This design was run with modified .lib files in place of the original ASAP7 PDK's. Gate delays, capacitances and power were changed (see the excerpt below), so these are not the results of the original ASAP7. The PDK's .lef, .gds and wire RC files are unchanged.

<file path="config.mk">
export PLATFORM = asap7
export DESIGN_NAME = mux_ctl_gen
export DESIGN_NICKNAME = d
export VERILOG_FILES = /design/src/rtl/mux_ctl_pkg.sv /design/src/rtl/sync_ff.sv /design/src/rtl/mux_ctl_gen.sv
export SDC_FILE = /design/constraint.sdc
export NUM_CORES = 1
export LEC_CHECK = 0
export ABC_CLOCK_PERIOD_IN_PS = 520
export BUFFER_PORTS_ARGS = -buffer_cell BUFx2_ASAP7_75t_R
export CORE_ASPECT_RATIO = 1.2
export CORE_MARGIN = 0.75
export CORE_UTILIZATION = 40
export CORNER = TC
export DETAILED_ROUTE_END_ITERATION = 10
export PLACE_DENSITY = 0.7
export RECOVER_POWER = 25
export REMOVE_ABC_BUFFERS = 1
export SETUP_SLACK_MARGIN = 15.0
export SLEW_MARGIN = 15
export SYNTH_ARGS = -nofsm -noshare
export SYNTH_HDL_FRONTEND = slang
export SYNTH_HIERARCHICAL = 1
export SYNTH_MINIMUM_KEEP_SIZE = 0
export SYNTH_SLANG_ARGS = --single-unit
export TC_NLDM_LIB_FILES = /design/modified/asap7sc7p5t_AO_RVT_TT_nldm_211120.lib /design/modified/asap7sc7p5t_INVBUF_RVT_TT_nldm_220122.lib /design/modified/asap7sc7p5t_OA_RVT_TT_nldm_211120.lib /design/modified/asap7sc7p5t_SIMPLE_RVT_TT_nldm_211120.lib /design/modified/asap7sc7p5t_SEQ_RVT_TT_nldm_220123.lib
</file>
<file path="constraint.sdc">
# times in ps, capacitances in fF
create_clock -name clk -period 520 [get_ports clk]
set_input_delay 26 -clock clk [delete_from_list [all_inputs] [get_ports clk]]
set_output_delay 26 -clock clk [all_outputs]
set_load 10 [all_outputs]
</file>
<file path="src/rtl/mux_ctl_pkg.sv">
// Shared types and constants for the clocked control-token generator
// that feeds the two-input handshake mux.
package mux_ctl_pkg;

  typedef enum logic [1:0] {
    IDLE    = 2'd0,
    ASSERT  = 2'd1,
    RELEASE = 2'd2
  } state_t;

  localparam logic SEL_A = 1'b0;
  localparam logic SEL_B = 1'b1;

  // Occupancy needs one bit more than the pointers so "full" is representable.
  function automatic int lvl_w(input int depth);
    return $clog2(depth) + 1;
  endfunction

endpackage

</file>
<file path="src/rtl/sync_ff.sv">
// Reset-to-zero flop chain used to bring the mux's asynchronous
// acknowledge into the clk domain.
module sync_ff #(
  parameter int STAGES = 2
) (
  input  logic clk,
  input  logic rst,
  input  logic d,
  output logic q
);

  logic [STAGES-1:0] r_chain;

  always_ff @(posedge clk or negedge rst) begin
    if (!rst) r_chain <= '0;
    else      r_chain <= {r_chain[STAGES-2:0], d};
  end

  assign q = r_chain[STAGES-1];

endmodule

</file>
<file path="src/rtl/mux_ctl_gen.sv">
// Buffers select tokens and issues each one as a dual-rail, four-phase
// control token on ctl_a/ctl_b, completing against the mux's actl_i.
//
// state   | meaning
// IDLE    | rails low, waiting for a buffered select
// ASSERT  | one rail high, waiting for synchronized ack to rise
// RELEASE | rails low, waiting for synchronized ack to fall
module mux_ctl_gen
  import mux_ctl_pkg::*;
#(
  parameter int DEPTH       = 4,
  parameter int SYNC_STAGES = 2,
  parameter int CNT_W       = 16
) (
  input  logic                     clk,
  input  logic                     rst,
  input  logic                     s_valid,
  output logic                     s_ready,
  input  logic                     s_sel,
  output logic                     ctl_a,
  output logic                     ctl_b,
  input  logic                     actl_i,
  output logic                     busy,
  output logic [$clog2(DEPTH):0]   level,
  output logic [CNT_W-1:0]         tok_cnt,
  output logic                     proto_err
);

  localparam int PTR_W = $clog2(DEPTH);
  localparam int LVL_W = lvl_w(DEPTH);

  logic [DEPTH-1:0] r_mem;
  logic [PTR_W-1:0] r_wr_ptr;
  logic [PTR_W-1:0] r_rd_ptr;
  logic [LVL_W-1:0] r_level;
  state_t           r_state;

  logic w_ack_s;
  logic w_push;
  logic w_pop;
  logic w_empty;
  logic w_head;

  sync_ff #(.STAGES(SYNC_STAGES)) u_ack_sync (
    .clk (clk),
    .rst (rst),
    .d   (actl_i),
    .q   (w_ack_s)
  );

  assign s_ready = (r_level < LVL_W'(DEPTH));
  assign w_empty = (r_level == '0);
  assign w_push  = s_valid && s_ready;
  assign w_head  = r_mem[r_rd_ptr];
  // Gating on ack_s keeps a rail from rising while the mux still acknowledges.
  assign w_pop   = !w_empty && !w_ack_s && ((r_state == IDLE) || (r_state == RELEASE));

  always_ff @(posedge clk or negedge rst) begin
    if (!rst) begin
      r_mem    <= '0;
      r_wr_ptr <= '0;
      r_rd_ptr <= '0;
      r_level  <= '0;
    end else begin
      if (w_push) begin
        r_mem[r_wr_ptr] <= s_sel;
        r_wr_ptr        <= r_wr_ptr + PTR_W'(1);
      end
      if (w_pop) r_rd_ptr <= r_rd_ptr + PTR_W'(1);
      case ({w_push, w_pop})
        2'b10:   r_level <= r_level + LVL_W'(1);
        2'b01:   r_level <= r_level - LVL_W'(1);
        default: r_level <= r_level;
      endcase
    end
  end

  always_ff @(posedge clk or negedge rst) begin
    if (!rst) begin
      r_state   <= IDLE;
      ctl_a     <= 1'b0;
      ctl_b     <= 1'b0;
      tok_cnt   <= '0;
      proto_err <= 1'b0;
    end else begin
      case (r_state)
        IDLE: begin
          ctl_a <= 1'b0;
          ctl_b <= 1'b0;
          if (w_ack_s) proto_err <= 1'b1;
          if (w_pop) begin
            ctl_a   <= (w_head == SEL_A);
            ctl_b   <= (w_head == SEL_B);
            r_state <= ASSERT;
          end
        end
        ASSERT: begin
          if (w_ack_s) begin
            ctl_a   <= 1'b0;
            ctl_b   <= 1'b0;
            r_state <= RELEASE;
          end
        end
        RELEASE: begin
          ctl_a <= 1'b0;
          ctl_b <= 1'b0;
          if (!w_ack_s) begin
            tok_cnt <= tok_cnt + CNT_W'(1);
            if (w_pop) begin
              ctl_a   <= (w_head == SEL_A);
              ctl_b   <= (w_head == SEL_B);
              r_state <= ASSERT;
            end else begin
              r_state <= IDLE;
            end
          end
        end
        default: begin
          ctl_a   <= 1'b0;
          ctl_b   <= 1'b0;
          r_state <= IDLE;
        end
      endcase
    end
  end

  assign busy  = (r_state != IDLE) || !w_empty;
  assign level = r_level;

endmodule

</file>
<file path="asap7_excerpts/config.mk">
# Excerpt of asap7/config.mk
# The design's config.mk overrides what is set with ?=.
export DONT_USE_CELLS          = *x1p*_ASAP7* *xp*_ASAP7*
export DONT_USE_CELLS          += SDF* ICG*
export IO_PLACER_H             ?= M4
export IO_PLACER_V             ?= M5
export PLACE_DENSITY ?= 0.60
export MIN_ROUTING_LAYER       ?= M2
export MIN_CLK_ROUTING_LAYER   ?= M4
export MAX_ROUTING_LAYER       ?= M7
</file>
<file path="asap7_excerpts/tech.lef">
# Excerpt of asap7/lef/asap7_tech_1x_201209.lef
LAYER M2
  TYPE ROUTING ;
  DIRECTION HORIZONTAL ;
  WIDTH 0.018 ;
  PITCH 0.045 0.036 ;
END M2
LAYER M3
  TYPE ROUTING ;
  DIRECTION VERTICAL ;
  PITCH 0.036 ;
  WIDTH 0.018 ;
END M3
LAYER M4
  TYPE ROUTING ;
  DIRECTION HORIZONTAL ;
  PITCH 0.048 ;
  WIDTH 0.024 ;
END M4
LAYER M5
  TYPE ROUTING ;
  DIRECTION VERTICAL ;
  PITCH 0.048 ;
  WIDTH 0.024 ;
END M5
LAYER M6
  TYPE ROUTING ;
  DIRECTION HORIZONTAL ;
  PITCH 0.064 ;
  WIDTH 0.032 ;
END M6
LAYER M7
  TYPE ROUTING ;
  DIRECTION VERTICAL ;
  PITCH 0.064 ;
  WIDTH 0.032 ;
  TYPE ROUTING ;
  DIRECTION VERTICAL ;
END M7
# Excerpt of asap7/lef/asap7sc7p5t_28_R_1x_220121a.lef
SITE asap7sc7p5t
  CLASS CORE ;
  SIZE 0.054 BY 0.270 ;
END asap7sc7p5t
</file>
<file path="asap7_excerpts/setRC.tcl">
# Excerpt of asap7/setRC.tcl
# Resistance in kohm and capacitance in fF, per um of wire. Final timing uses extracted values instead.
set_layer_rc -layer M2 -resistance 4.62311E-02 -capacitance 1.84542E-01
set_layer_rc -layer M3 -resistance 3.63251E-02 -capacitance 1.53955E-01
set_layer_rc -layer M4 -resistance 2.03083E-02 -capacitance 1.89434E-01
set_layer_rc -layer M5 -resistance 1.93005E-02 -capacitance 1.71593E-01
set_layer_rc -layer M6 -resistance 1.18619E-02 -capacitance 1.76146E-01
set_layer_rc -layer M7 -resistance 1.25311E-02 -capacitance 1.47030E-01
set_wire_rc -signal -resistance 3.23151E-02 -capacitance 1.73323E-01
set_wire_rc -clock -resistance 5.13971E-02 -capacitance 1.44549E-01
</file>
<file path="asap7_excerpts/modified/cells.lib">
/* Modified .lib (not the original ASAP7 values) */
/* Excerpt of the modified library that the flow read. Cells: for some kinds of gate, the type with
   the most instances after synthesis of the first run. It also covers part of the worst setup path
   after synthesis of the first run. Some of that path's arcs have their delay table, with only the
   index points near the path's slews and loads. Of an arc's conditions, only those that set its
   delay on the path are kept. Further tables are examples, with their first few index points only.
   Units and nominal conditions, the same in each file, are given once. Other cells, attributes and
   tables are omitted. */
/* /design/modified/asap7sc7p5t_AO_RVT_TT_nldm_211120.lib (modified) */
library (asap7sc7p5t_AO_RVT_TT_nldm_211120) {
  delay_model : table_lookup;
  capacitive_load_unit (1,ff);
  leakage_power_unit : "1pW";
  time_unit : "1ps";
  voltage_unit : "1V";
  nom_voltage : 0.7;
  lu_table_template (delay_template_7x7_x1) {
    variable_1 : input_net_transition;
    variable_2 : total_output_net_capacitance;
  }
  cell (AO21x1_ASAP7_75t_R) {
    area : 0.08748;
    leakage_power () {
      value : 98.2797;
    }
    pin (Y) {
      direction : output;
      function : "(A1 * A2) + (B)";
      max_capacitance : 46.08;
      timing () {
        related_pin : "A1";
        timing_sense : positive_unate;
        timing_type : combinational;
        cell_rise (delay_template_7x7_x1) {
          index_1 ("5, 10");
          index_2 ("0.72, 1.44");
          values ( \
            "16.1554, 19.3262", \
            "17.2288, 20.3982" \
          );
        }
      }
    }
    pin (A1) {
      direction : input;
      capacitance : 0.544905;
    }
    pin (A2) {
      direction : input;
      capacitance : 0.55862;
    }
    pin (B) {
      direction : input;
      capacitance : 0.559322;
    }
  }
}
/* /design/modified/asap7sc7p5t_INVBUF_RVT_TT_nldm_220122.lib (modified) */
library (asap7sc7p5t_INVBUF_RVT_TT_nldm_211120) {
  lu_table_template (delay_template_7x7_x1) {
    variable_1 : input_net_transition;
    variable_2 : total_output_net_capacitance;
  }
  power_lut_template (power_template_7x7_x1) {
    variable_1 : input_transition_time;
    variable_2 : total_output_net_capacitance;
  }
  cell (BUFx2_ASAP7_75t_R) {
    area : 0.0729;
    leakage_power () {
      value : 99.591;
    }
    pin (Y) {
      direction : output;
      function : "A";
      max_capacitance : 92.16;
    }
    pin (A) {
      direction : input;
      capacitance : 0.480851;
    }
  }
  cell (BUFx6f_ASAP7_75t_R) {
    area : 0.1458;
    pin (Y) {
      direction : output;
      function : "A";
      max_capacitance : 184.32;
      timing () {
        related_pin : "A";
        timing_sense : positive_unate;
        timing_type : combinational;
        cell_fall (delay_template_7x7_x1) {
          index_1 ("20, 40, 80");
          index_2 ("2.88, 5.76, 11.52");
          values ( \
            "16.1579, 17.844, 20.7075", \
            "20.728, 22.4977, 25.4608", \
            "27.0397, 28.9661, 32.0528" \
          );
        }
      }
    }
    pin (A) {
      direction : input;
      capacitance : 1.08258;
    }
  }
  cell (INVx1_ASAP7_75t_R) {
    area : 0.04374;
    leakage_power () {
      value : 30.6953;
    }
    pin (Y) {
      direction : output;
      function : "!A";
      max_capacitance : 46.08;
      timing () {
        related_pin : "A";
        timing_sense : negative_unate;
        timing_type : combinational;
        cell_rise (delay_template_7x7_x1) {
          index_1 ("5, 10, 20");
          index_2 ("0.72, 1.44, 2.88");
          values ( \
            "6.14736, 8.75871, 13.8622", \
            "7.74243, 10.3382, 15.4085", \
            "10.3179, 13.5891, 18.8365" \
          );
        }
      }
      internal_power () {
        related_pin : "A";
        rise_power (power_template_7x7_x1) {
          index_1 ("5, 10");
          index_2 ("0.72, 1.44");
          values ( \
            "0.11185, 0.114776", \
            "0.106938, 0.109699" \
          );
        }
      }
    }
    pin (A) {
      direction : input;
      capacitance : 0.576533;
    }
  }
}
/* /design/modified/asap7sc7p5t_OA_RVT_TT_nldm_211120.lib (modified) */
library (asap7sc7p5t_OA_RVT_TT_nldm_211120) {
  lu_table_template (delay_template_7x7_x1) {
    variable_1 : input_net_transition;
    variable_2 : total_output_net_capacitance;
  }
  cell (OAI21x1_ASAP7_75t_R) {
    area : 0.11664;
    leakage_power () {
      value : 68.6416;
    }
    pin (Y) {
      direction : output;
      function : "(!A1 * !A2) + (!B)";
      max_capacitance : 46.08;
      timing () {
        related_pin : "A1";
        timing_sense : negative_unate;
        timing_type : combinational;
        cell_rise (delay_template_7x7_x1) {
          index_1 ("5, 10, 20");
          index_2 ("0.72, 1.44");
          values ( \
            "10.8482, 13.8405", \
            "12.441, 15.4634", \
            "15.745, 18.9242" \
          );
        }
      }
    }
    pin (A1) {
      direction : input;
      capacitance : 0.967788;
    }
    pin (A2) {
      direction : input;
      capacitance : 0.828672;
    }
    pin (B) {
      direction : input;
      capacitance : 1.0881;
    }
  }
}
/* /design/modified/asap7sc7p5t_SIMPLE_RVT_TT_nldm_211120.lib (modified) */
library (asap7sc7p5t_SIMPLE_RVT_TT_nldm_211120) {
  lu_table_template (delay_template_7x7_x1) {
    variable_1 : input_net_transition;
    variable_2 : total_output_net_capacitance;
  }
  power_lut_template (power_template_7x7_x1) {
    variable_1 : input_transition_time;
    variable_2 : total_output_net_capacitance;
  }
  cell (AND3x1_ASAP7_75t_R) {
    area : 0.08748;
    leakage_power () {
      value : 50.38;
    }
    pin (Y) {
      direction : output;
      function : "(A * B * C)";
      max_capacitance : 46.08;
      timing () {
        related_pin : "A";
        timing_sense : positive_unate;
        timing_type : combinational;
        cell_rise (delay_template_7x7_x1) {
          index_1 ("5, 10");
          index_2 ("0.72, 1.44, 2.88");
          values ( \
            "19.0558, 22.3465, 27.9742", \
            "20.1831, 23.515, 29.078" \
          );
        }
      }
    }
    pin (A) {
      direction : input;
      capacitance : 0.660526;
    }
    pin (B) {
      direction : input;
      capacitance : 0.619377;
    }
    pin (C) {
      direction : input;
      capacitance : 0.618565;
    }
  }
  cell (NAND2x1_ASAP7_75t_R) {
    area : 0.08748;
    leakage_power () {
      value : 62.0401;
    }
    pin (Y) {
      direction : output;
      function : "(!A) + (!B)";
      max_capacitance : 46.08;
      timing () {
        related_pin : "A";
        timing_sense : negative_unate;
        timing_type : combinational;
        cell_rise (delay_template_7x7_x1) {
          index_1 ("5, 10, 20");
          index_2 ("0.72, 1.44, 2.88");
          values ( \
            "9.13185, 11.7403, 16.8281", \
            "10.6414, 13.3355, 18.4063", \
            "13.8606, 16.504, 21.6375" \
          );
        }
      }
    }
    pin (A) {
      direction : input;
      capacitance : 0.990183;
    }
    pin (B) {
      direction : input;
      capacitance : 0.990331;
    }
  }
  cell (NOR2x1_ASAP7_75t_R) {
    area : 0.08748;
    leakage_power () {
      value : 44.3139;
    }
    pin (Y) {
      direction : output;
      function : "(!A * !B)";
      max_capacitance : 46.08;
      timing () {
        related_pin : "A";
        timing_sense : negative_unate;
        timing_type : combinational;
        cell_rise (delay_template_7x7_x1) {
          index_1 ("5, 10, 20");
          index_2 ("0.72, 1.44, 2.88");
          values ( \
            "6.93212, 9.02769, 13.156", \
            "8.05518, 10.1673, 14.3171", \
            "9.83828, 12.1885, 16.3605" \
          );
        }
      }
    }
    pin (A) {
      direction : input;
      capacitance : 0.931265;
    }
    pin (B) {
      direction : input;
      capacitance : 0.945977;
    }
  }
  cell (OR2x2_ASAP7_75t_R) {
    area : 0.08748;
    pin (Y) {
      direction : output;
      function : "(A) + (B)";
      max_capacitance : 92.16;
      timing () {
        related_pin : "B";
        timing_sense : positive_unate;
        timing_type : combinational;
        cell_fall (delay_template_7x7_x1) {
          index_1 ("20, 40");
          index_2 ("1.44, 2.88");
          values ( \
            "29.5074, 33.2058", \
            "35.9274, 39.6813" \
          );
        }
      }
    }
    pin (A) {
      direction : input;
      capacitance : 0.521919;
    }
    pin (B) {
      direction : input;
      capacitance : 0.536387;
    }
  }
  cell (OR3x1_ASAP7_75t_R) {
    area : 0.08748;
    leakage_power () {
      value : 43.4661;
    }
    pin (Y) {
      direction : output;
      function : "(A) + (B) + (C)";
      max_capacitance : 46.08;
    }
    pin (A) {
      direction : input;
      capacitance : 0.609254;
    }
    pin (B) {
      direction : input;
      capacitance : 0.569654;
    }
    pin (C) {
      direction : input;
      capacitance : 0.569948;
    }
  }
  cell (OR4x1_ASAP7_75t_R) {
    area : 0.10206;
    pin (Y) {
      direction : output;
      function : "(A) + (B) + (C) + (D)";
      max_capacitance : 46.08;
      timing () {
        related_pin : "D";
        timing_sense : positive_unate;
        timing_type : combinational;
        cell_fall (delay_template_7x7_x1) {
          index_1 ("5, 10, 20");
          index_2 ("0.72, 1.44");
          values ( \
            "39.6079, 44.0044", \
            "40.6994, 45.0822", \
            "42.7129, 47.1183" \
          );
        }
      }
    }
    pin (A) {
      direction : input;
      capacitance : 0.61406;
    }
    pin (B) {
      direction : input;
      capacitance : 0.568411;
    }
    pin (C) {
      direction : input;
      capacitance : 0.56421;
    }
    pin (D) {
      direction : input;
      capacitance : 0.584249;
    }
  }
  cell (OR5x1_ASAP7_75t_R) {
    area : 0.11664;
    pin (Y) {
      direction : output;
      function : "(A) + (B) + (C) + (D) + (E)";
      max_capacitance : 46.08;
      timing () {
        related_pin : "D";
        timing_sense : positive_unate;
        timing_type : combinational;
        cell_fall (delay_template_7x7_x1) {
          index_1 ("5, 10, 20, 40");
          index_2 ("0.72, 1.44, 2.88");
          values ( \
            "48.2661, 53.1484, 61.015", \
            "49.492, 54.3992, 62.2334", \
            "51.6745, 56.5624, 64.4236", \
            "55.5078, 60.4099, 68.248" \
          );
        }
      }
    }
    pin (A) {
      direction : input;
      capacitance : 0.532161;
    }
    pin (B) {
      direction : input;
      capacitance : 0.483757;
    }
    pin (C) {
      direction : input;
      capacitance : 0.482046;
    }
    pin (D) {
      direction : input;
      capacitance : 0.482695;
    }
    pin (E) {
      direction : input;
      capacitance : 0.521122;
    }
  }
  cell (TIEHIx1_ASAP7_75t_R) {
    area : 0.04374;
    leakage_power () {
      value : 0.640088;
    }
    pin (H) {
      direction : output;
      function : "1";
    }
  }
  cell (XNOR2x1_ASAP7_75t_R) {
    area : 0.17496;
    pin (Y) {
      direction : output;
      function : "(A * B) + (!A * !B)";
      max_capacitance : 46.08;
      timing () {
        related_pin : "B";
        timing_sense : negative_unate;
        timing_type : combinational;
        when : "!A";
        cell_rise (delay_template_7x7_x1) {
          index_1 ("10, 20");
          index_2 ("0.72, 1.44");
          values ( \
            "7.13174, 8.94555", \
            "8.66338, 10.6012" \
          );
        }
      }
    }
    pin (A) {
      direction : input;
      capacitance : 1.29163;
    }
    pin (B) {
      direction : input;
      capacitance : 1.2889;
    }
  }
  cell (XNOR2x2_ASAP7_75t_R) {
    area : 0.16038;
    leakage_power () {
      value : 89.8841;
    }
    pin (Y) {
      direction : output;
      function : "(A * B) + (!A * !B)";
      max_capacitance : 92.16;
      internal_power () {
        related_pin : "B";
        when : "!A";
        rise_power (power_template_7x7_x1) {
          index_1 ("5, 10, 20");
          index_2 ("1.44, 2.88");
          values ( \
            "0.66598, 0.676639", \
            "0.660596, 0.670813", \
            "0.652667, 0.662884" \
          );
        }
      }
    }
    pin (A) {
      direction : input;
      capacitance : 0.826757;
    }
    pin (B) {
      direction : input;
      capacitance : 0.799296;
    }
  }
}
/* /design/modified/asap7sc7p5t_SEQ_RVT_TT_nldm_220123.lib (modified) */
library (asap7sc7p5t_SEQ_RVT_TT_nldm_220123) {
  lu_table_template (delay_template_7x7) {
    variable_1 : input_net_transition;
    variable_2 : total_output_net_capacitance;
  }
  power_lut_template (passive_power_template_7x1) {
    variable_1 : input_transition_time;
  }
  cell (DFFASRHQNx1_ASAP7_75t_R) {
    area : 0.37908;
    leakage_power () {
      value : 144.278;
    }
    pin (QN) {
      direction : output;
      function : "IQN";
      max_capacitance : 46.08;
      timing () {
        related_pin : "CLK";
        timing_sense : non_unate;
        timing_type : rising_edge;
        cell_fall (delay_template_7x7) {
          index_1 ("5, 10, 20");
          index_2 ("1.44, 2.88, 5.76");
          values ( \
            "54.645, 63.1831, 75.8066", \
            "56.2664, 64.8087, 77.432", \
            "59.4239, 67.9678, 80.5934" \
          );
        }
      }
    }
    pin (CLK) {
      direction : input;
      capacitance : 0.569366;
      internal_power () {
        when : "(!D * !RESETN * !SETN * !QN)";
        rise_power (passive_power_template_7x1) {
          index_1 ("5, 10");
          values ( \
            "0.307066, 0.303724" \
          );
        }
      }
    }
    pin (D) {
      direction : input;
      capacitance : 0.690865;
    }
    pin (RESETN) {
      direction : input;
      capacitance : 0.909942;
    }
    pin (SETN) {
      direction : input;
      capacitance : 1.32772;
    }
    ff (IQN,IQNN) {
      clear : "!SETN";
      clocked_on : "CLK";
      next_state : "!D";
      preset : "!RESETN";
    }
  }
}
</file>
Results with the modified .lib:
======== After elaboration in Yosys (flattened, before gate mapping) ========
Cells that the tools add are included.
word-level totals
  register bits ........................... 34
  input port bits ......................... 5
cells by class
  $add $sub $neg .......................... 5
  magnitude comparators ................... 4
  eq/ne operators ......................... 7
  mux-type cells .......................... 18
  bitwise logic cells ..................... 2
  reductions and logical operators ........ 15
operator list
  cell                                                                                 count
  16-bit by 1-bit adder with 16-bit output, second input constant                      1
  1-bit two-way mux                                                                    8
  2-bit by 3-bit less-than comparator with 1-bit output, second input constant         2
  2-bit two-way mux                                                                    3
  1-bit case mux with 3 select lines                                                   2
  2-bit case mux with 3 select lines                                                   1
  3-bit case mux with 2 select lines                                                   1
  2-bit by 1-bit adder with 2-bit output, second input constant                        2
  4-bit bitwise mux                                                                    1
  2-bit by 1-bit == test with 1-bit output, second input constant                      2
  2-bit == test, second input constant                                                 2
  1-bit logical AND                                                                    4
  2-bit != test, second input constant                                                 2
  2-bit AND reduction                                                                  2
  2-bit nonzero test                                                                   2
  3-bit by 1-bit adder with 3-bit output, second input constant                        1
  3-bit zero test                                                                      1
  3-bit less-than comparator, second input constant                                    1
  3-bit AND reduction                                                                  1
  3-bit by 1-bit subtractor with 3-bit output, second input constant                   1
  1-bit binary-select mux with 2-bit select                                            1
  1-bit demux with 2-bit select                                                        1
  2-bit by 1-bit greater-or-equal comparator with 1-bit output, second input constant  1
  1-bit zero test                                                                      2
  4 further kinds                                                                      6

======== Longest topological paths before layout ========
Gate-level depths: netlist of the first run.
  depth after elaboration ................. 7
  gate-level depth with buffers ........... 6
  mapped depth without buffers ............ 5

======== Hierarchy ========
Netlist of the first run, hierarchy kept.
by module, submodules not included
  module       times used  cells an instance  area each (µm²)  sequential area each (µm²)
  mux_ctl_gen  1           152                23.576           12.131
  sync_ff      1           5                  0.948            0.758

======== Worst setup path before layout of the first run ========
Ideal clock, no wire load.
  path type ............................... register -> register
  from .................................... register r_state[1]
  to ...................................... register tok_cnt[13]
  arrival time ............................ 227.5 ps
  slack ................................... 268.5 ps
  stages on the path, launching flop included .. 6
  period minus slack after synthesis ...... 251.5 ps
  cell sequence ........................... DFFASRHQNx1 > OR2x2 > OR5x1 > BUFx6f > OR4x1 > XNOR2x1
between the ends
  word-level cells in the longest chain between the ends .. 2
ends and longest elaborated chain
  what                                  RTL line            source
  from (decl)                           mux_ctl_gen.sv:36   state_t r_state;
  from (signal assigned)                mux_ctl_gen.sv:80   r_state <= IDLE;
  from (signal assigned)                mux_ctl_gen.sv:94   r_state <= ASSERT;
  from (signal assigned)                mux_ctl_gen.sv:101  r_state <= RELEASE;
  2-bit == test                         mux_ctl_gen.sv:86   case (r_state)
  2-bit AND reduction (no source line)  n/a
  to (signal assigned)                  mux_ctl_gen.sv:108  tok_cnt <= tok_cnt + CNT_W'(1);
  to (decl)                             mux_ctl_gen.sv:25   output logic [CNT_W-1:0] tok_cnt,
Every way passes these cells.
A chain may end at the register's enable or synchronous reset.

======== Final worst setup path of the first run ========
  from .................................... register r_state[1]
  to ...................................... register tok_cnt[14]
The elaborated chain is that of the path after synthesis.

======== Cells and area after synthesis of the first run, for the excerpt's cell types ========
cells by type
  library cell      count  total area (µm²)
  DFFASRHQNx1       34     12.889
  INVx1             30     1.312
  XNOR2x2           16     2.566
  OR3x1             9      0.787
  AO21x1            8      0.700
  NOR2x1            7      0.612
  OR2x2             7      0.612
  AND3x1            5      0.437
  XNOR2x1           4      0.700
  OR4x1             4      0.408
  BUFx2             4      0.292
  OR5x1             3      0.350
  NAND2x1           3      0.262
  OAI21x1           2      0.233
  TIEHIx1           2      0.087
  BUFx6f            1      0.146
  other types (11)  18     2.129
  total             157    24.524

======== Cell delays on the worst setup path before layout of the first run ========
Ideal clock, no wire load.
start of the path
  path type ............................... register -> register
  clock arrival at the launching flip-flop .. 0.0 ps
arc by arc
  library cell  timing arc  edge in and out  input slew (ps)  fanout  load capacitance (fF)  arc delay (ps)  arrival at the output (ps)
  DFFASRHQNx1   CLK to QN   rise to fall     0.0              5       3.05                   62.3            62.3
  OR2x2         B to Y      fall to fall     36.9             2       1.05                   33.9            96.2
  OR5x1         D to Y      fall to fall     11.5             3       2.12                   58.5            154.7
  BUFx6f        A to Y      fall to fall     28.6             10      6.53                   20.2            174.9
  OR4x1         D to Y      fall to fall     9.6              1       1.29                   44.1            219.0
  XNOR2x1       B to Y      fall to rise     19.7             1       0.69                   8.5             227.5
at the end point
  arrival time ............................ 227.5 ps
  data required time ...................... 496.0 ps
  slack ................................... 268.5 ps

Results with the modified .lib:
==> results.md, run 1 <==
* Status: complete, no violations
* Worst path required time at 545 ps
* Die H at 10.1 µm
* Die area at 87.1 µm²
* Row count at 31
* Clock power frac at 0.126
* DR vias/cell at 5.34
* TritonCTS Buffers at 5
* Ports at 29
* Worst hold path type: input port to asynchronous set/reset pin
* FF+latch count, synth at 34
* Sequential Power Share at 0.422
* Crit path time final at 290 ps
* Core ar. at 59.7 µm²
* CP max-delay cell: OR5x1
* Clk sinks at 34
* Final hold vios at 0
* Switching power at 0.000135 W
* Detailed Route WL at 353 µm
* TritonRoute pass-1 iters at 2
* Fmax at 3.45 GHz
* CTS tree: done
* Hold Slack at 1.05 ps
* DP HPWL at 262 µm
* Mapped cell area at 24.5 µm²
* Most frequent cells in the layout: 35 x BUFx2, 34 x DFFASRHQNx1, 34 x TIEHIx1
* Setup bufs post-CTS at 0
* Crit-path most repeated cell: OR5x1
* CP top delay family: simple AND/OR/NAND/NOR gates
* IR drop worst, VDD at 0.00184 V
* Pwr Density at 10,600 nW/µm²
* Post-layout util at 0.503
* Pre-CTS setup slack at 233 ps
* Seq/Total Area, Yosys at 0.526
* Final nets at 226
* WS Path Type: register to register
* Tcrit/Tclk final at 0.558
* Routed wire per std cell at 1.25 µm
* Maxcap violations at 0
* Clk root buf: BUFx2
* Detail Route Antenna Nets at 0
* Total track usage at 0.0559
* Leak Pwr at 10.4 nW
* Setup_tns at 0 ps
* Worst path arrival time at 315 ps
* Max_slew headroom at 0.564
* Yosys Warn Count at 33
* Vias in the first global route at 1,417
* Setup crit end kind: register
* Buffers added on ports at 28
* Top FF cell, synth: DFFASRHQNx1
* Clock Latency Late Sink at 40 ps
* Non-Filler Instances at 283
* Final setup margin at 230 ps
* CP max FO at 12
* Final Slew Violations at 0
* Initial Util at 0.411
* Worst setup SP type: register
* Tightest Pin Transition at 140 ps
* Htree depth at 2
* DRC at 0
* Die width at 8.65 µm
* DR vias at 1,511
* Mean Syn Cell Area at 0.156 µm²
* Critical path, cell by cell: OR2x2 > OR5x1 > OR5x1 > XNOR2x2
* Setup-failing EPs final at 0
* Maximum clock path buffer count at 2
* First-pass GRT wire length at 625 µm
* GP Congestion at 0.530
* Combinational share of power at 0.452
* Largest net degree at the start of global routing at 35
* Placed cell count at 274
* Clock Skew at 4.16 ps
* Unrepaired setup endpoints after global routing: no
* Syn Inst Count at 157
* Most common cell after layout, fill and taps aside: BUFx2
* Sw frac at 0.425
* ANT cells at 0
* Share of cells above drive strength 1 at 0.312
* Clk pin slew, worst setup/hold paths at 26 ps
* Internal Pwr Total at 0.000182 W
* Synth unique cells at 27
* Fraction of registers with async set/reset at 1.00
* Drt first-iter violations at 16
* Crit path buf inv count at 0
* Grt total ovfl at 0
* # fillers at 333
* Slowest stage delay, CP at 87 ps
* Synth-to-Final Area Change at 22.3%
## kinds of logic after synthesis
family,share of synthesized area
and+or+nand+nor,0.188
other,0.00357
xor gates and xnor gates,0.146
DFF,0.526
AOI/OAI and AO/OA,0.0595
buffers and inverters,0.0773
## synth_stat cells, drive strengths merged (3+ instances only)
cell / count / area share
OR3: 9 / 0.032
OR2: 7 / 0.025
NOR2: 7 / 0.025
DFFASRHQN: 34 / 0.53
OR5: 3 / 0.014
AND3: 5 / 0.018
NAND2: 3 / 0.011
OR4: 5 / 0.021
AND2: 3 / 0.011
AO21: 8 / 0.029
INV: 32 / 0.059
XNOR2: 20 / 0.13
BUF: 5 / 0.018
## what timing repair did
item	CTS	global route
hold endpoints to repair	1	0
hold buffers	2	0
resized for setup	0	0
## stage by stage
stage | power [W] | instance area [µm²]
final | 0.000317 | 30.0
after global routing | 0.000328 | 30.0
after CTS | 0.000318 | 30.0
after detailed placement | 0.000280 | 29.3
after global placement | 0.000278 | 29.3
after floorplan | 0.000258 | 25.5
## power by group through the flow
stage	sequential (W)	clock, W	combinational, W
2_1_floorplan	0.000135	0	0.000123
3_3_place_gp	0.000136	0	0.000143
3_5_place_dp	0.000136	0	0.000143
4_1_cts	0.000134	0.0000402	0.000144
5_1_grt	0.000136	0.0000428	0.000149
6_report	0.000134	0.0000400	0.000143
## path summary, 6_finish.rpt
kind                       slack, ps               endpoint                   from  cells after the start
setup / recovery                 230            tok_cnt[14]             r_state[1]                      4
hold / removal                     1  u_ack_sync/r_chain[0]                    rst                      1
setup reg to reg                 230            tok_cnt[14]             r_state[1]                      4
hold reg to reg                   47  u_ack_sync/r_chain[1]  u_ack_sync/r_chain[0]                      1
max in group asynchronous        483            tok_cnt[10]                    rst                      1
min in group clk                   3               r_mem[0]                  s_sel                      2
## registers in the layout (all words and copies together) (netlist names)
name	flops
tok_cnt	16
r_mem	4
level	3
r_rd_ptr	2
r_state	2
r_wr_ptr	2
u_ack_sync/r_chain	2
ctl_a	1
ctl_b	1
proto_err	1
## final cells by class
cell class,count,area (µm²),area share
Tie cell,34,1.49,0.0496
Multi-Input combinational cell,84,9.65,0.322
Tap cell,62,1.81,0.0603
Sequential cell,34,12.9,0.430
Inverter,32,1.46,0.0486
Clock inverter,2,0.146,0.00486
Clock buffer,5,0.365,0.0122
Timing Repair Buffer,30,2.19,0.0729
## layer usage
layer | wire length [µm] | GRT usage
M2 | 146 | 0.123
M3 | 164 | 0.102
M4 | 30 | 0.0275
M5 | 11 | 0.0226
M6 | 0 | 0
M7 | 0 | 0
Note: power is estimated with default switching activity, not from simulation.
==> inputs of run 2 (changes only) <==
--- a/config.mk
+++ b/config.mk
@@ -5,7 +5,8 @@
 export SDC_FILE = /design/constraint.sdc
 export NUM_CORES = 1
 export LEC_CHECK = 0
-export ABC_CLOCK_PERIOD_IN_PS = 520
+export ABC_AREA = 1
+export ABC_CLOCK_PERIOD_IN_PS = 284
 export BUFFER_PORTS_ARGS = -buffer_cell BUFx2_ASAP7_75t_R
 export CORE_ASPECT_RATIO = 1.2
 export CORE_MARGIN = 0.75
==> constraint.sdc (replaced) <==
# times in ps, capacitances in fF
create_clock -name clk -period 284 [get_ports clk]
set_input_delay 14.2 -clock clk [delete_from_list [all_inputs] [get_ports clk]]
set_output_delay 14.2 -clock clk [all_outputs]
set_load 10 [all_outputs]
Results with the modified .lib:
==> run 2 against run 1 <==
Effect of this change:
- via count increased by 9.3%
- combinational power increased by 110%
- clock power increased by 81%
- clock-buffer cell count unchanged
- sequential share of layout area decreased by 5.0 points
- largest cell class is now multi-input combinational cells
==> results.md, run 2 <==
* Max reg flops at 16 (unchanged)
* Clock Latency Late Sink at 39 ps (was 40 ps)
* WS Path Type: register to register (unchanged)
* CTS tree: done (unchanged)
* DRC at 0 (unchanged)
* Die area at 97.0 µm² (was 87.1 µm²)
* Fraction of registers with async set/reset at 1.00 (unchanged)
* Syn Inst Count at 188 (was 157)
* Detail Route Antenna Nets at 0 (unchanged)
* Crit path time final at 224 ps (was 290 ps)
* Final setup margin at 60.3 ps (was 230 ps)
* Tightest Pin Transition at 137 ps (was 140 ps)
* Max_slew headroom at 0.573 (was 0.564)
* Mapped cell area at 27.9 µm² (was 24.5 µm²)
* Final hold vios at 0 (unchanged)
* Maximum clock path buffer count at 2 (unchanged)
* Vias in the first global route at 1,603 (was 1,417)
* Fmax at 4.47 GHz (was 3.45 GHz)
* Clock Skew at 3.61 ps (was 4.16 ps)
* Top reg by flops: tok_cnt (unchanged)
* Drt first-iter violations at 36 (was 16)
* Pwr Density at 18,000 nW/µm² (was 10,600 nW/µm²)
* Commonest cells in the netlist: 34 x DFFASRHQNx1, 27 x INVx1, 27 x NOR2x1 (was 34 x DFFASRHQNx1, 30 x INVx1, 16 x XNOR2x2)
* Worst path arrival time at 247 ps (was 315 ps)
* Post-synth top area share at 0.463 (was 0.526)
* Grt total ovfl at 0 (unchanged)
* Row count at 33 (was 31)
* Clk pin slew, worst setup/hold paths at 28 ps (was 26 ps)
* GP Congestion at 0.538 (was 0.530)
* Tcrit/Tclk final at 0.788 (was 0.558)
* Worst setup SP type: register (unchanged)
* Worst path required time at 308 ps (was 545 ps)
* Hold buffers post-CTS at 5 (was 2)
* Worst hold path type: input port to asynchronous set/reset pin (unchanged)
* Htree depth at 2 (unchanged)
* FF+latch count, synth at 34 (unchanged)
* TritonCTS Buffers at 5 (unchanged)
* Setup_tns at 0 ps (unchanged)
* Initial Util at 0.414 (was 0.411)
* Final nets at 263 (was 226)
* Setup-failing EPs final at 0 (unchanged)
* Yosys top cell by area: DFFASRHQNx1 (unchanged)
* Critical path, cell by cell: NAND2x2 > NOR2x2 > INVx6 > NOR2x2 > NAND2x2 > NOR2x2 > NAND2x2 > XOR2x1 (was OR2x2 > OR5x1 > OR5x1 > XNOR2x2)
* Crit path buf inv count at 1 (was 0)
* Clk root buf: BUFx2 (unchanged)
* Setup bufs post-CTS at 0 (unchanged)
* Synth area leaders: DFFASRHQNx1 46%, XOR2x2 10%, NOR2x1 8.5% (was DFFASRHQNx1 53%, XNOR2x2 10%, INVx1 5.4%)
* Final Slew Violations at 0 (unchanged)
* Buffers added on ports at 28 (unchanged)
* Setup crit end kind: register (unchanged)
* DR vias/cell at 5.08 (was 5.34)
* Seq/Total Area, Yosys at 0.463 (was 0.526)
* Detailed Route WL at 395 µm (was 353 µm)
* TritonRoute pass-1 iters at 2 (unchanged)
* Die H at 10.6 µm (was 10.1 µm)
* Pre-CTS setup slack at 65.1 ps (was 233 ps)
* DR vias at 1,652 (was 1,511)
* Maxcap violations at 0 (unchanged)
* Slowest stage delay, CP at 73 ps (was 87 ps)
* Routed wire per std cell at 1.22 µm (was 1.25 µm)
* Yosys Warn Count at 33 (unchanged)
* Leak Pwr at 12.5 nW (was 10.4 nW)
* Most common cell after layout, fill and taps aside: BUFx2 (unchanged)
* Share of cells above drive strength 1 at 0.332 (was 0.312)
* Most frequent cells in the layout: 38 x BUFx2, 34 x DFFASRHQNx1, 34 x TIEHIx1 (was 35 x BUFx2, 34 x DFFASRHQNx1, 34 x TIEHIx1)
* Ports at 29 (unchanged)
* DP HPWL at 309 µm (was 262 µm)
* Synth-to-Final Area Change at 21.9% (was 22.3%)
* Wire length on M3 at 194 µm (was 164 µm)
* ANT cells at 0 (unchanged)
* Mean Syn Cell Area at 0.148 µm² (was 0.156 µm²)
* IR drop worst, VDD at 0.00310 V (was 0.00184 V)
* Core ar. at 67.4 µm² (was 59.7 µm²)
* CP max FO at 11 (was 12)
* CP max-delay cell: DFFASRHQNx1 (was OR5x1)
* Status: complete, no violations (unchanged)
* PostCTS Resize Cnt at 0 (unchanged)
* Most common cell in the netlist: DFFASRHQNx1 (unchanged)
* Top FF cell, synth: DFFASRHQNx1 (unchanged)
* CP top delay family: simple AND/OR/NAND/NOR gates (unchanged)
* First-pass GRT wire length at 676 µm (was 625 µm)
* Wl on M2 at 163 µm (was 146 µm)
* Largest net degree at the start of global routing at 35 (unchanged)
* M4 wire length at 29 µm (was 30 µm)
* Clk sinks at 34 (unchanged)
* Synth unique cells at 27 (unchanged)
* Unrepaired setup endpoints after global routing: no (unchanged)
* Die width at 9.12 µm (was 8.65 µm)
* Total track usage at 0.0552 (was 0.0559)
-- run 2: cell count changes after synthesis, sizes merged, moves of 5 or more --
cell   previous run  this run
OR2               7         0
NAND2             3        23
XNOR2            20         1
XOR2              2        19
NOR2              7        32
OR4               5         0
OR3               9         1
-- run 2: metal layers --
metal	vias to the layer above	GRT usage	part of all wire
M7	-	0	0
M3	52	0.113	0.49
M6	0	0	0
M5	0	0.0155	0.020
M1	666	-	-
M4	10	0.0233	0.073
M2	924	0.118	0.41
-- run 2: cell families (layout without fill, tap and decap cells) --
| family | Yosys count | after routing | synth area share |
|---|---|---|---|
| xor gates and xnor gates | 20 | 20 | 0.116 |
| AOI/OAI and AO/OA | 24 | 24 | 0.0916 |
| DFF | 34 | 34 | 0.463 |
| and+or+nand+nor | 70 | 70 | 0.256 |
| other | 2 | 34 | 0.00314 |
| buffers and inverters | 38 | 77 | 0.0706 |
-- run 2: per-stage QoR --
step | power [W] | hold WS (ps) | instance area (µm²) | utilization | cells
finish | 0.000612 | 2.09 | 34.0 | 0.504 | 325
floorplan | 0.000502 | -5.69 | 29.1 | - | 218
global placement | 0.000543 | 16.6 | 33.1 | 0.491 | 312
CTS | 0.000617 | 3.05 | 34.0 | 0.504 | 325
global route | 0.000635 | 1.16 | 34.0 | 0.504 | 325
detailed placement | 0.000544 | 16.7 | 33.1 | 0.491 | 312
-- run 2: power by group --
group	total, W	switching, W	internal (W)	leakage [nW]
clock network	0.0000724	0.0000533	0.0000191	0.341
logic	0.000301	0.000185	0.000115	9.38
registers	0.000239	0.0000419	0.000197	2.75
-- run 2: worst paths after layout --
path | startpoint | to | slack, ps | cells past startpoint
worst max-delay path | r_state[0] | tok_cnt[7] | 60 | 8
worst min-delay path | rst | tok_cnt[2] | 2 | 2
worst max register to register | r_state[0] | tok_cnt[7] | 60 | 8
worst min register to register | u_ack_sync/r_chain[0] | u_ack_sync/r_chain[1] | 46 | 1
max in group asynchronous | rst | r_wr_ptr[0] | 249 | 2
min in group clk | s_valid | r_wr_ptr[0] | 5 | 3
-- run 2: layout make-up --
class | instances | area, µm²
clock buffers | 5 | 0.365
clock inverters | 3 | 0.175
fillers | 398 | 33.4
inverters | 36 | 1.81
multi-input cells | 114 | 12.9
flip-flops and latches | 34 | 12.9
well taps | 66 | 1.92
tie cells | 34 | 1.49
repair buffers | 33 | 2.41
-- run 2: worst reg2reg max path: cells and delay by family (launching register included) --
| family | cells | stage delay, ps |
|---|---|---|
| simple gates | 6 | 102 |
| flops | 1 | 73 |
| buf+inv | 1 | 20 |
| xor+xnor | 1 | 13 |
==> inputs of run 3 (changes only) <==
--- a/config.mk
+++ b/config.mk
@@ -6,7 +6,7 @@
 export NUM_CORES = 1
 export LEC_CHECK = 0
 export ABC_AREA = 1
-export ABC_CLOCK_PERIOD_IN_PS = 284
+export ABC_CLOCK_PERIOD_IN_PS = 210
 export BUFFER_PORTS_ARGS = -buffer_cell BUFx2_ASAP7_75t_R
 export CORE_ASPECT_RATIO = 1.2
 export CORE_MARGIN = 0.75
==> constraint.sdc (replaced) <==
# times in ps, capacitances in fF
create_clock -name clk -period 210 [get_ports clk]
set_input_delay 10.5 -clock clk [delete_from_list [all_inputs] [get_ports clk]]
set_output_delay 10.5 -clock clk [all_outputs]
set_load 10 [all_outputs]
Results with the modified .lib:
==> run 3 against run 2 <==
Effect of this change:
- design area rose by 8.0%
- cell count rose by 8.0%
- register-to-register slack got worse by 39 ps
- hold slack improved by 0.76 ps
- via count rose by 7.9%
- non-clock buffer count rose by 26
- highest routed layer unchanged
==> results.md, run 3 (synthesis gave the netlist of run 2 again) <==
* Detailed Route WL at 443 µm (was 395 µm)
* Hold Slack at 2.84 ps (was 2.09 ps)
* DR vias/cell at 5.08 (about the same)
* Most common cell after layout, fill and taps aside: BUFx2 (unchanged)
* Max reg flops at 16 (unchanged)
* Htree depth at 2 (unchanged)
* Final nets at 289 (was 263)
* Initial Util at 0.414 (unchanged)
* CP max-delay cell: DFFASRHQNx1 (unchanged)
* # fillers at 353 (was 398)
* Leak Pwr at 15.5 nW (was 12.5 nW)
* Maxcap violations at 0 (unchanged)
* CTS tree: done (unchanged)
* IR drop worst, VDD at 0.00557 V (was 0.00310 V)
* First-pass GRT wire length at 738 µm (was 676 µm)
* DR vias at 1,783 (was 1,652)
* Max_slew headroom at 0.763 (was 0.573)
* TritonRoute pass-1 iters at 2 (unchanged)
* Tightest Pin Transition at 75.7 ps (was 137 ps)
* Worst path arrival time at 183 ps (was 247 ps)
* Status: complete, no violations (unchanged)
* Post-layout util at 0.545 (was 0.504)
* Total track usage at 0.0618 (was 0.0552)
* Vias in the first global route at 1,742 (was 1,603)
* Worst path required time at 200 ps (was 308 ps)
* Crit-path most repeated cell: NAND2x1
* Final hold vios at 0 (unchanged)
* Clk pin slew, worst setup/hold paths at 33 ps (was 28 ps)
* Row count at 33 (unchanged)
* Crit path buf inv count at 1 (unchanged)
* Slowest stage delay, CP at 65 ps (was 73 ps)
* CP max FO at 3 (was 11)
* Worst setup SP type: register (unchanged)
* Share of cells above drive strength 1 at 0.396 (was 0.332)
* Clk root buf: BUFx2 (unchanged)
* Grt total ovfl at 0 (unchanged)
* Setup_tns at 0 ps (unchanged)
* Largest net degree at the start of global routing at 19 (was 35)
* Area taken by multi-input logic gates at 13.0 µm² (was 12.9 µm²)
* Drt first-iter violations at 26 (was 36)
* Register Area at 12.9 µm² (unchanged)
* TritonCTS Buffers at 5 (unchanged)
* Core ar. at 67.4 µm² (unchanged)
* Setup crit end kind: output pin (was register)
* DP HPWL at 328 µm (was 309 µm)
* ANT cells at 0 (unchanged)
* Maximum clock path buffer count at 2 (unchanged)
* Final Slew Violations at 0 (unchanged)
* Synth-to-Final Area Change at 31.7% (was 21.9%)
* Die H at 10.6 µm (unchanged)
* DRC at 0 (unchanged)
* Pwr Density at 24,300 nW/µm² (was 18,000 nW/µm²)
* GP Congestion at 0.543 (was 0.538)
* Die area at 97.0 µm² (unchanged)
* Routed wire per std cell at 1.26 µm (was 1.22 µm)
* Clock Skew at 4.54 ps (was 3.61 ps)
* Ports at 29 (unchanged)
* Most frequent cells in the layout: 43 x BUFx2, 34 x DFFASRHQNx1, 34 x TIEHIx1 (was 38 x BUFx2, 34 x DFFASRHQNx1, 34 x TIEHIx1)
* WS Path Type: register to output pin (was register to register)
* Worst hold path type: input port to asynchronous set/reset pin (unchanged)
* Die width at 9.12 µm (unchanged)
* Detail Route Antenna Nets at 0 (unchanged)
* Top reg by flops: tok_cnt (unchanged)
* Setup-failing EPs final at 0 (unchanged)
* Critical path, cell by cell: NAND2x1 > NOR2x1 > NAND2x1 > BUFx6f (was NAND2x2 > NOR2x2 > INVx6 > NOR2x2 > NAND2x2 > NOR2x2 > NAND2x2 > XOR2x1)
* Unrepaired setup endpoints after global routing: yes (was no)
* Buffers added on ports at 28 (unchanged)
* Crit path time final at 194 ps
* CP top delay family: flip-flops (was simple AND/OR/NAND/NOR gates)
* Clk sinks at 34 (unchanged)
* Clock Latency Late Sink at 42 ps (was 39 ps)
* Fmax at 5.16 GHz
* Tcrit/Tclk final at 0.923
## run 3: changes by cell type in the layout (fill, tap and decap cells not counted), moves of 2 or more
cell / before / now
BUFx2: 38 / 43
BUFx3: 0 / 18
BUFx6f: 0 / 2
INVx2: 8 / 5
INVx4: 0 / 2
## run 3: through the flow
step / area (µm²) / power, W / std cells / setup WS [ps]
after CTS: 35.8 / 0.000877 / 343 / 14.8
after floorplan: 29.1 / 0.000679 / 218 / -57.2
final: 36.7 / 0.000892 / 351 / 16.3
after global routing: 36.7 / 0.000926 / 351 / 9.81
after global placement: 33.7 / 0.000750 / 319 / 17.9
after detailed placement: 33.7 / 0.000753 / 319 / 14.7
## run 3: what timing repair did
item                                    CTS  global route
gates resized for setup                   1             4
endpoints found under the hold margin    40             0
endpoints found under the setup margin    3             7
pin swaps                                 1             5
setup buffers                             5             8
hold buffers                             11             0
## run 3: final cells by class
| cell class | instances | share of cell area |
|---|---|---|
| clock buffer | 5 | 0.00993 |
| clock inverter | 3 | 0.0135 |
| inverter | 36 | 0.0493 |
| multi-input combinational | 114 | 0.354 |
| sequential | 34 | 0.351 |
| tap | 66 | 0.0524 |
| tie | 34 | 0.0405 |
| timing repair buffer | 59 | 0.130 |
## run 3: worst reg2reg max path, stage delays in order (launching register included)
cell and delay (ps):
DFFASRHQNx1 62, INVx3 10, INVx3 9, NAND2x2 11, NOR2x2 13, BUFx4f 21
NAND2x1 13, OA21x2 27, NOR2x1 8
## run 3: path summary, 6_finish.rpt
| kind | end | cells after the start | slack, ps | start |
|---|---|---|---|---|
| max | busy | 4 | 16 | level[1] |
| max in group asynchronous | r_mem[3] | 5 | 133 | rst |
| max reg2reg | tok_cnt[2] | 8 | 22 | u_ack_sync/r_chain[1] |
| min | tok_cnt[10] | 4 | 3 | rst |
| min reg2reg | u_ack_sync/r_chain[1] | 1 | 45 | u_ack_sync/r_chain[0] |
| min in group clk | r_wr_ptr[0] | 4 | 8 | s_valid |
## run 3: metal layers
metal	track usage	wire length [µm]	part of all wire
M6	0	0	0
M5	0.0209	10	0.023
M7	0	0	0
M4	0.0246	34	0.077
M3	0.132	236	0.53
M2	0.123	161	0.36
## run 3: report_power, final
| group | internal (W) | switching (W) |
|---|---|---|
| clock network | 0.0000299 | 0.0000833 |
| registers | 0.000266 | 0.0000452 |
| logic | 0.000193 | 0.000275 |
| total | 0.000488 | 0.000404 |
